### src/rtl/vga_pkg.sv
`default_nettype none
// ============================================================================
// Module   : vga_pkg
// Purpose  : 640x480@60 timing constants and the 12-bit colour type.
// Revision : 1.0 - initial release
// ============================================================================
package vga_pkg;

  localparam int c_H_ACTIVE = 640;
  localparam int c_H_FP     = 16;
  localparam int c_H_SYNC   = 96;
  localparam int c_H_BP     = 48;
  localparam int c_V_ACTIVE = 480;
  localparam int c_V_FP     = 10;
  localparam int c_V_SYNC   = 2;
  localparam int c_V_BP     = 33;

  typedef struct packed {
    logic [3:0] r;
    logic [3:0] g;
    logic [3:0] b;
  } rgb_t;

  localparam rgb_t COLOR_BLACK = 12'h000;
  localparam rgb_t COLOR_WHITE = 12'hFFF;
  localparam rgb_t COLOR_RED   = 12'hF00;

endpackage
`default_nettype wire

### src/rtl/vga_timing.sv
`default_nettype none
// ============================================================================
// Module   : vga_timing
// Purpose  : Pixel tick divider, raster counters and raw sync/active flags.
// Revision : 1.0 - initial release
// ============================================================================
module vga_timing
  import vga_pkg::*;
#(
  parameter int H_ACTIVE = c_H_ACTIVE,
  parameter int H_FP     = c_H_FP,
  parameter int H_SYNC   = c_H_SYNC,
  parameter int H_BP     = c_H_BP,
  parameter int V_ACTIVE = c_V_ACTIVE,
  parameter int V_FP     = c_V_FP,
  parameter int V_SYNC   = c_V_SYNC,
  parameter int V_BP     = c_V_BP,
  parameter int CLK_DIV  = 2
) (
  input  logic       clk,
  input  logic       rst,
  output logic       o_pix_en,
  output logic [9:0] o_hcnt,
  output logic [9:0] o_vcnt,
  output logic       o_hsync_n,
  output logic       o_vsync_n,
  output logic       o_active,
  output logic       o_frame_end
);

  localparam int c_H_TOTAL = H_ACTIVE + H_FP + H_SYNC + H_BP;
  localparam int c_V_TOTAL = V_ACTIVE + V_FP + V_SYNC + V_BP;
  localparam int c_DIV_W   = (CLK_DIV > 1) ? $clog2(CLK_DIV) : 1;
  localparam logic [c_DIV_W-1:0] c_DIV_LAST = c_DIV_W'(CLK_DIV - 1);

  logic [c_DIV_W-1:0] r_div;
  logic [9:0]         r_hcnt;
  logic [9:0]         r_vcnt;
  logic               w_pix_en;
  logic               w_line_end;
  logic               w_last_line;

  // With CLK_DIV=1 the divider sits at zero, which is also its last value.
  assign w_pix_en    = (r_div == c_DIV_LAST);
  assign w_line_end  = (r_hcnt == 10'(c_H_TOTAL - 1));
  assign w_last_line = (r_vcnt == 10'(c_V_TOTAL - 1));

  always_ff @(posedge clk or posedge rst) begin
    if (rst) begin
      r_div <= '0;
    end else if (w_pix_en) begin
      r_div <= '0;
    end else begin
      r_div <= r_div + c_DIV_W'(1);
    end
  end

  always_ff @(posedge clk or posedge rst) begin
    if (rst) begin
      r_hcnt <= '0;
      r_vcnt <= '0;
    end else if (w_pix_en) begin
      if (w_line_end) begin
        r_hcnt <= '0;
        r_vcnt <= w_last_line ? 10'd0 : r_vcnt + 10'd1;
      end else begin
        r_hcnt <= r_hcnt + 10'd1;
      end
    end
  end

  assign o_pix_en    = w_pix_en;
  assign o_hcnt      = r_hcnt;
  assign o_vcnt      = r_vcnt;
  assign o_frame_end = w_line_end && w_last_line;
  assign o_hsync_n   = !((r_hcnt >= 10'(H_ACTIVE + H_FP)) &&
                         (r_hcnt <  10'(H_ACTIVE + H_FP + H_SYNC)));
  assign o_vsync_n   = !((r_vcnt >= 10'(V_ACTIVE + V_FP)) &&
                         (r_vcnt <  10'(V_ACTIVE + V_FP + V_SYNC)));
  assign o_active    = (r_hcnt < 10'(H_ACTIVE)) && (r_vcnt < 10'(V_ACTIVE));

endmodule
`default_nettype wire

### src/rtl/vga_grid_renderer.sv
`default_nettype none
// ============================================================================
// Module   : vga_grid_renderer
// Purpose  : 2x2 grid display with a highlighted player cell on VGA.
// Revision : 1.0 - initial release
// ============================================================================
module vga_grid_renderer
  import vga_pkg::*;
#(
  parameter int   H_ACTIVE   = c_H_ACTIVE,
  parameter int   H_FP       = c_H_FP,
  parameter int   H_SYNC     = c_H_SYNC,
  parameter int   H_BP       = c_H_BP,
  parameter int   V_ACTIVE   = c_V_ACTIVE,
  parameter int   V_FP       = c_V_FP,
  parameter int   V_SYNC     = c_V_SYNC,
  parameter int   V_BP       = c_V_BP,
  parameter int   CLK_DIV    = 2,
  parameter rgb_t PLAYER_RGB = COLOR_RED,
  parameter rgb_t GRID_RGB   = COLOR_WHITE
) (
  input  logic       Clk,
  input  logic       Reset,
  input  logic       X,
  input  logic       Y,
  output logic       HSync,
  output logic       VSync,
  output logic [3:0] Red,
  output logic [3:0] Green,
  output logic [3:0] Blue,
  output logic       Active,
  output logic [9:0] PixelX,
  output logic [9:0] PixelY,
  output logic       FrameStart
);

  logic       w_pix_en;
  logic [9:0] w_hcnt;
  logic [9:0] w_vcnt;
  logic       w_hsync_n;
  logic       w_vsync_n;
  logic       w_active;
  logic       w_frame_end;
  rgb_t       w_rgb;

  logic       r_x_q;
  logic       r_y_q;
  logic       r_hsync;
  logic       r_vsync;
  logic       r_active;
  rgb_t       r_rgb;
  logic [9:0] r_pix_x;
  logic [9:0] r_pix_y;
  logic       r_frame_start;

  vga_timing #(
    .H_ACTIVE (H_ACTIVE),
    .H_FP     (H_FP),
    .H_SYNC   (H_SYNC),
    .H_BP     (H_BP),
    .V_ACTIVE (V_ACTIVE),
    .V_FP     (V_FP),
    .V_SYNC   (V_SYNC),
    .V_BP     (V_BP),
    .CLK_DIV  (CLK_DIV)
  ) u_timing (
    .clk         (Clk),
    .rst         (Reset),
    .o_pix_en    (w_pix_en),
    .o_hcnt      (w_hcnt),
    .o_vcnt      (w_vcnt),
    .o_hsync_n   (w_hsync_n),
    .o_vsync_n   (w_vsync_n),
    .o_active    (w_active),
    .o_frame_end (w_frame_end)
  );

  // Position is captured on the very last tick so a frame never tears.
  always_ff @(posedge Clk or posedge Reset) begin
    if (Reset) begin
      r_x_q <= 1'b0;
      r_y_q <= 1'b0;
    end else if (w_pix_en && w_frame_end) begin
      r_x_q <= X;
      r_y_q <= Y;
    end
  end

  always_comb begin
    w_rgb = COLOR_BLACK;
    if (!w_active) begin
      w_rgb = COLOR_BLACK;
    end else if ((w_hcnt == 10'(H_ACTIVE/2 - 1)) || (w_hcnt == 10'(H_ACTIVE/2)) ||
                 (w_vcnt == 10'(V_ACTIVE/2 - 1)) || (w_vcnt == 10'(V_ACTIVE/2))) begin
      w_rgb = GRID_RGB;
    end else if (((w_hcnt >= 10'(H_ACTIVE/2)) == r_x_q) &&
                 ((w_vcnt <  10'(V_ACTIVE/2)) == r_y_q)) begin
      w_rgb = PLAYER_RGB;
    end
  end

  always_ff @(posedge Clk or posedge Reset) begin
    if (Reset) begin
      r_hsync       <= 1'b1;
      r_vsync       <= 1'b1;
      r_active      <= 1'b0;
      r_rgb         <= COLOR_BLACK;
      r_pix_x       <= '0;
      r_pix_y       <= '0;
      r_frame_start <= 1'b0;
    end else begin
      r_frame_start <= w_pix_en && (w_hcnt == 10'd0) && (w_vcnt == 10'd0);
      if (w_pix_en) begin
        r_hsync  <= w_hsync_n;
        r_vsync  <= w_vsync_n;
        r_active <= w_active;
        r_rgb    <= w_rgb;
        r_pix_x  <= w_hcnt;
        r_pix_y  <= w_vcnt;
      end
    end
  end

  assign HSync      = r_hsync;
  assign VSync      = r_vsync;
  assign Active     = r_active;
  assign Red        = r_rgb.r;
  assign Green      = r_rgb.g;
  assign Blue       = r_rgb.b;
  assign PixelX     = r_pix_x;
  assign PixelY     = r_pix_y;
  assign FrameStart = r_frame_start;

endmodule
`default_nettype wire

### config.mk
export PLATFORM = asap7
export DESIGN_NAME = vga_grid_renderer
export DESIGN_NICKNAME = d
export VERILOG_FILES = /design/src/rtl/vga_pkg.sv /design/src/rtl/vga_timing.sv /design/src/rtl/vga_grid_renderer.sv
export SDC_FILE = /design/constraint.sdc
export NUM_CORES = 1
export LEC_CHECK = 0
export BUFFER_PORTS_ARGS = -buffer_cell BUFx4_ASAP7_75t_R
export CAP_MARGIN = 30
export CORE_MARGIN = 3
export CORE_UTILIZATION = 50
export CORNER = BC
export DETAILED_ROUTE_END_ITERATION = 16
export HOLD_SLACK_MARGIN = 2.0
export PLACE_DENSITY = 0.69
export SLEW_MARGIN = 20
export SYNTH_ARGS = -nofsm -noshare
export SYNTH_HDL_FRONTEND = slang
export SYNTH_SLANG_ARGS = --single-unit
### constraint.sdc
# times in ps, capacitances in fF
create_clock -name Clk -period 280 [get_ports Clk]
set_input_delay 56 -clock Clk [delete_from_list [all_inputs] [get_ports Clk]]
set_output_delay 56 -clock Clk [all_outputs]
set_load 10 [all_outputs]
# ---- After elaboration in Yosys (flattened, before gate mapping)
# Cells that the tools add are included.
dict set report word_totals {
  inputBits 4
  ff_bits 59
  wordCells 55
  output_inout_bits 36
}
dict set report classes {
  addsub 3
  eq_ne 8
  n_reduce_logical 16
  n_mux 6
  n_lt_le_gt_ge 8
}
# operator count
set ops {}
lappend ops {{$mux 12} 3}
lappend ops {{$add 10x1->10 const B} 2}
lappend ops {{$eq 10x10->1 const B} 2}
lappend ops {{$eq 10x8->1 const B} 2}
lappend ops {{$eq 10x9->1 const B} 2}
lappend ops {{$ge 10x9->1 const B} 2}
lappend ops {{$logic_not 10->1} 2}
lappend ops {{$lt 10x10->1 const B} 2}
lappend ops {{$lt 10x9->1 const B} 2}
lappend ops {{$mux 10} 2}
lappend ops {{$ge 10x10->1 const B} 1}
lappend ops {{$lt 10x8->1 const B} 1}
lappend ops {{$logic_and 1x1->1} 8}
lappend ops {{$logic_or 1x1->1} 3}
lappend ops {{$eq 1x1->1} 2}
lappend ops {{$logic_not 1->1} 2}
lappend ops {{$reduce_and 2->1} 1}
lappend ops {{$add 1x1->1 const B} 1}
lappend ops {{$mux 1} 1}

# ---- Logic depth before layout (Yosys ltp)
dict set report depth {
  depth_word 6
  mapped_depth 6
  mapped_depth_nobuf 5
}

# ---- By module
# Synthesis repeated with hierarchy kept, for this count alone.
dict set report hier_totals {
  cells_unflattened 273
  area_unflattened_um2 38.112
}
# module n_inst area_per_inst_um2 seq_area_each_um2 cells_each
set modules_own_cells {}
lappend modules_own_cells {vga_grid_renderer 1 21.083 10.614 155}
lappend modules_own_cells {vga_timing 1 17.029 7.961 118}

# ---- Worst setup path after synthesis
# OpenSTA, ideal clock, no wires.
dict set report synth_timing {
  path_type {flip-flop to flip-flop}
  from {register u_timing.r_vcnt[2] (netlist: u_timing.o_vcnt[2])}
  to {register u_timing.r_vcnt[7] (netlist: u_timing.o_vcnt[7])}
  stages_incl_launch_ff 7
  t_arrival_ps 210.1
  slack_ps 54.6
  path_buffers 1
  required_time_ps 264.7
  cell_sequence {DFFASRHQNx1 BUFx6f OR4x2 OR5x1 OR5x1 OR4x2 XNOR2x1}
}
dict set report synth_via {
  elab_chain_cells 2
  word_cells_on_any_way 3
  classes_between {1 x add/sub; 1 x eq/ne; 1 x mux}
}
# item line
set synth_lines {}
lappend synth_lines {{start, declared} vga_timing.sv:38} ;# logic [9:0] r_vcnt;
lappend synth_lines {{start signal, assigned} vga_timing.sv:65} ;# r_vcnt <= w_last_line ? 10'd0 : r_vcnt + 10'd1;
lappend synth_lines {{$add 10x1->10 or $eq 10x10->1 (tied branches)} {vga_timing.sv:65, vga_timing.sv:46}}
lappend synth_lines {{$mux 10 (*)} vga_timing.sv:65}
# Mark *: on every way between the ends. The rest lies on a longest branch, timed or not.
# A chain may end at the register's enable or synchronous reset.

# ---- Worst setup path after layout
dict set report layout_timing {
  from {register u_timing.r_vcnt[3] (netlist: u_timing.o_vcnt[3])}
  to {register u_timing.r_vcnt[7] (netlist: u_timing.o_vcnt[7])}
}
# The elaborated chain is that of the path after synthesis.

==> metrics.txt <==
# TYPE chip_impl_metric gauge
chip_impl_info{name="run_status",value="finished clean"} 1
chip_impl_metric{name="drt-wirelength-per-cell",unit="µm"} 1.83
chip_impl_metric{name="postSynthAreaPerCell",unit="µm²"} 0.142
chip_impl_metric{name="fp.coreArea",unit="µm²"} 69.1
chip_impl_metric{name="async_flop_share",unit=""} 1.00
chip_impl_metric{name="netlist.area_leader.share",unit=""} 0.506
chip_impl_info{name="cts_tree",value="done"} 1
chip_impl_metric{name="die-area",unit="µm²"} 212
chip_impl_metric{name="detail-route-antenna-nets",unit=""} 0
chip_impl_metric{name="timing.final.max_slew_violations",unit=""} 0
chip_impl_metric{name="drt-pass1-iter-count",unit=""} 3
chip_impl_metric{name="cts-hold-fix-buffers",unit=""} 0
chip_impl_metric{name="area_taken_by_multi_input_logic_gates",unit="µm²"} 14.1
chip_impl_metric{name="cp.required",unit="ps"} 311
chip_impl_metric{name="start_util",unit=""} 0.531
chip_impl_metric{name="count_of_unique_library_cells_instantiated_by_yosys",unit=""} 28
chip_impl_metric{name="globalRouteOverflowTotal",unit=""} 0
chip_impl_metric{name="clk_pin_slew",unit="ps"} 31
chip_impl_metric{name="relSlewSlack",unit=""} 0.622
chip_impl_info{name="global_route.peak_usage_layer",value="M2"} 1
chip_impl_metric{name="power.share.sequential",unit=""} 0.525
chip_impl_metric{name="timing.final.hold_violations",unit=""} 0
chip_impl_metric{name="m4_usage",unit=""} 0.0175
chip_impl_metric{name="h-tree-depth",unit=""} 2
chip_impl_metric{name="power_frac_comb",unit=""} 0.046
chip_impl_info{name="cp-end-kind",value="flop"} 1
chip_impl_metric{name="drt-initial-drc-count",unit=""} 78
chip_impl_metric{name="report.final.setup_viol",unit=""} 0
chip_impl_metric{name="die_y",unit="µm"} 14.6
chip_impl_metric{name="post-route-period-util",unit=""} 0.835
chip_impl_metric{name="m4_wirelength",unit="µm"} 60
chip_impl_metric{name="final_nets",unit=""} 339
chip_impl_metric{name="synth.yosys.warnings",unit=""} 1
chip_impl_metric{name="fillCellCount",unit=""} 381
chip_impl_metric{name="portion_of_the_post_synthesis_area_used_by_sequential_elements",unit=""} 0.506
chip_impl_metric{name="max-vdd-ir-drop",unit="V"} 0.00316
chip_impl_metric{name="route.m3.wl",unit="µm"} 363
chip_impl_info{name="rsz0062_at_grt",value="no"} 1
chip_impl_metric{name="number_of_primary_i_o_pins",unit=""} 40
chip_impl_metric{name="global_placement_routability_congestion",unit=""} 0.528
chip_impl_metric{name="sequential_cell_area",unit="µm²"} 18.6
chip_impl_metric{name="remaining_drc_errors",unit=""} 0
chip_impl_info{name="synth_common_cells",value="INVx1_ASAP7_75t_R, DFFASRHQNx1_ASAP7_75t_R, NAND2x1_ASAP7_75t_R, OA21x2_ASAP7_75t_R, BUFx2_ASAP7_75t_R"} 1
chip_impl_metric{name="antenna-diode-count",unit=""} 0
chip_impl_metric{name="leakage",unit="nW"} 24.4
chip_impl_metric{name="fmax",unit="MHz"} 4280
chip_impl_metric{name="number_of_global_route_vias_before_repair",unit=""} 2198
chip_impl_metric{name="syn-cell-area",unit="µm²"} 36.7
chip_impl_metric{name="hpwl",unit="µm"} 587
chip_impl_metric{name="numPortBuffers",unit=""} 39
chip_impl_metric{name="finalWorstPathRequiredPeriod",unit="ps"} 234
chip_impl_metric{name="layout-area-overhead-vs-synth",unit="%"} 19.6
chip_impl_metric{name="grtUsagem3",unit=""} 0.0822
chip_impl_metric{name="drt_wl_total",unit="µm"} 726
chip_impl_metric{name="clk-insertion-delay-late",unit="ps"} 42
chip_impl_metric{name="postSynthRegisterBits",unit=""} 49
chip_impl_metric{name="synthCells",unit=""} 259
chip_impl_metric{name="powerDensity",unit="nW/µm²"} 6920
chip_impl_metric{name="placed_area",unit="µm²"} 43.2
chip_impl_metric{name="power.switching",unit="W"} 0.0000950
chip_impl_metric{name="worst-endpoint-arrival",unit="ps"} 265
chip_impl_metric{name="cts_setup_buffers",unit=""} 0
chip_impl_metric{name="timing.setup.tns",unit="ps"} 0
chip_impl_metric{name="core.rowCount",unit=""} 30
chip_impl_metric{name="design_area",unit="µm²"} 43.9
chip_impl_metric{name="post_drt_via_cell_ratio",unit=""} 6.11
chip_impl_metric{name="numCtsBuffers",unit=""} 5
chip_impl_metric{name="netSwitchingFraction",unit=""} 0.313
chip_impl_metric{name="share_clk_of_total_power",unit=""} 0.429
chip_impl_info{name="crit_path_start_kind",value="flop"} 1
chip_impl_metric{name="tightestPinTransition",unit="ps"} 121
chip_impl_info{name="worstHoldPathType",value="input port to flop"} 1
chip_impl_metric{name="grt_util_all_layers",unit=""} 0.0415
chip_impl_metric{name="final.setup_skew",unit="ps"} 4.06
chip_impl_metric{name="cts_sinks",unit=""} 49
chip_impl_info{name="root_buffer",value="BUFx2_ASAP7_75t_R"} 1
chip_impl_info{name="yosysTopAreaCell",value="DFFASRHQNx1_ASAP7_75t_R"} 1
chip_impl_metric{name="use_m2",unit=""} 0.0923
chip_impl_metric{name="drive_gt1_frac",unit=""} 0.313
chip_impl_metric{name="critical_path.max_fanout",unit=""} 5
chip_impl_info{name="post-synth-top-count-cell",value="INVx1_ASAP7_75t_R"} 1
chip_impl_info{name="setup.worst_path.class",value="flop to flop"} 1
chip_impl_metric{name="wirelength_m2",unit="µm"} 285
chip_impl_info{name="post_synth_main_area_contributors",value="DFFASRHQNx1_ASAP7_75t_R, OA21x2_ASAP7_75t_R, INVx1_ASAP7_75t_R"} 1
chip_impl_metric{name="post_cts_resized",unit=""} 0
chip_impl_metric{name="chipWidth",unit="µm"} 14.6
chip_impl_info{name="postSynth.topFlopCell",value="DFFASRHQNx1_ASAP7_75t_R"} 1
chip_impl_metric{name="worst_case_clock_buffer_depth",unit=""} 2
chip_impl_metric{name="grt_max_degree",unit=""} 30
chip_impl_metric{name="intPower",unit="W"} 0.000209
chip_impl_metric{name="route.vias.total",unit=""} 2418
chip_impl_metric{name="max_capacitance_violation_total",unit=""} 0
chip_impl_metric{name="global_route_wire_length_before_repair",unit="µm"} 1140
-- power by group through the flow --
stage / clock [W] / combinational, W / sequential, W
final: 0.000130 / 0.0000139 / 0.000159
after global routing: 0.000138 / 0.0000153 / 0.000159
after CTS: 0.000131 / 0.0000137 / 0.000159
after detailed placement: 0 / 0.0000137 / 0.000165
after global placement: 0 / 0.0000136 / 0.000165
after floorplan: 0 / 0.0000103 / 0.000165
-- per-layer routing --
| layer | up-vias | part of all wire |
|---|---|---|
| M4 | 24 | 0.083 |
| M6 | 0 | 0 |
| M3 | 119 | 0.50 |
| M5 | 0 | 0.023 |
| M7 | - | 0 |
| M1 | 927 | - |
| M2 | 1348 | 0.39 |
-- area by class of cell --
class,count,share of cell area
timing repair buffer,44,0.101
clock inverter,1,0.00166
clock buffer,7,0.0139
sequential,49,0.423
multi-input combinational,134,0.320
tie,49,0.0488
tap,60,0.0399
inverter,52,0.0518
-- stage by stage --
step	util	instances	hold slack, ps	power, W	setup slack, ps
2_1_floorplan	-	307	36.1	0.000175	54.6
3_3_place_gp	0.625	388	39.9	0.000178	53.9
3_5_place_dp	0.625	388	40.5	0.000178	51.6
4_1_cts	0.635	396	30.6	0.000304	48.5
5_1_grt	0.635	396	28.2	0.000313	41.9
6_report	0.635	396	30.4	0.000304	46.2
-- critical path: stages, from the launching register on --
cell and delay (ps):
DFFASRHQNx1_ASAP7_75t_R 57, OR4x2_ASAP7_75t_R 39, OR5x1_ASAP7_75t_R 33, OR5x1_ASAP7_75t_R 45
OR4x2_ASAP7_75t_R 38, XNOR2x1_ASAP7_75t_R 9
-- registers in the layout, summed over array words and instances, names as in the netlist --
register,flops
PixelY,10
Green,1
u_timing.o_hcnt,10
u_timing.o_vcnt,10
Red,1
VSync,1
PixelX,10
HSync,1
r_y_q,1
FrameStart,1
Active,1
u_timing.o_pix_en,1
r_x_q,1
-- final timing paths --
kind | startpoint | end | slack [ps] | depth (start not counted)
worst max-delay path | u_timing.o_vcnt[3]$_DFFE_PP0P_ | u_timing.o_vcnt[7]$_DFFE_PP0P_ | 46 | 5
worst min-delay path | X | r_x_q$_DFFE_PP0P_ | 30 | 2
worst max register to register | u_timing.o_vcnt[3]$_DFFE_PP0P_ | u_timing.o_vcnt[7]$_DFFE_PP0P_ | 46 | 5
worst min register to register | PixelY[9]$_DFFE_PP0P_ | PixelY[9]$_DFFE_PP0P_ | 41 | 1
max in group asynchronous | Reset | u_timing.o_hcnt[7]$_DFFE_PP0P_ | 169 | 3
min in group asynchronous | Reset | PixelX[1]$_DFFE_PP0P_ | 41 | 2
-- cell usage in the layout (no fill, tap or decap), types with 3 or more instances in the layout --
cell / synthesis / layout
AND2x2_ASAP7_75t_R: 9 / 9
AND3x1_ASAP7_75t_R: 6 / 6
AND4x1_ASAP7_75t_R: 6 / 6
AND5x1_ASAP7_75t_R: 5 / 5
AO21x1_ASAP7_75t_R: 6 / 6
AO32x1_ASAP7_75t_R: 3 / 3
BUFx2_ASAP7_75t_R: 22 / 6
BUFx3_ASAP7_75t_R: 0 / 5
BUFx4_ASAP7_75t_R: 0 / 39
DFFASRHQNx1_ASAP7_75t_R: 49 / 49
INVx1_ASAP7_75t_R: 52 / 52
NAND2x1_ASAP7_75t_R: 23 / 23
NOR2x1_ASAP7_75t_R: 5 / 5
OA211x2_ASAP7_75t_R: 3 / 3
OA21x2_ASAP7_75t_R: 23 / 23
OAI21x1_ASAP7_75t_R: 5 / 5
OR3x1_ASAP7_75t_R: 8 / 8
OR4x1_ASAP7_75t_R: 5 / 5
OR5x1_ASAP7_75t_R: 4 / 4
TIEHIx1_ASAP7_75t_R: 1 / 49
XNOR2x2_ASAP7_75t_R: 10 / 10
-- cell families after synthesis --
logic type | synth area share
simple gates | 0.203
buf+inv | 0.110
flops | 0.506
compound gates | 0.123
xor+xnor | 0.0572
other cells | 0.00119
(Power assumes the default switching activity.)
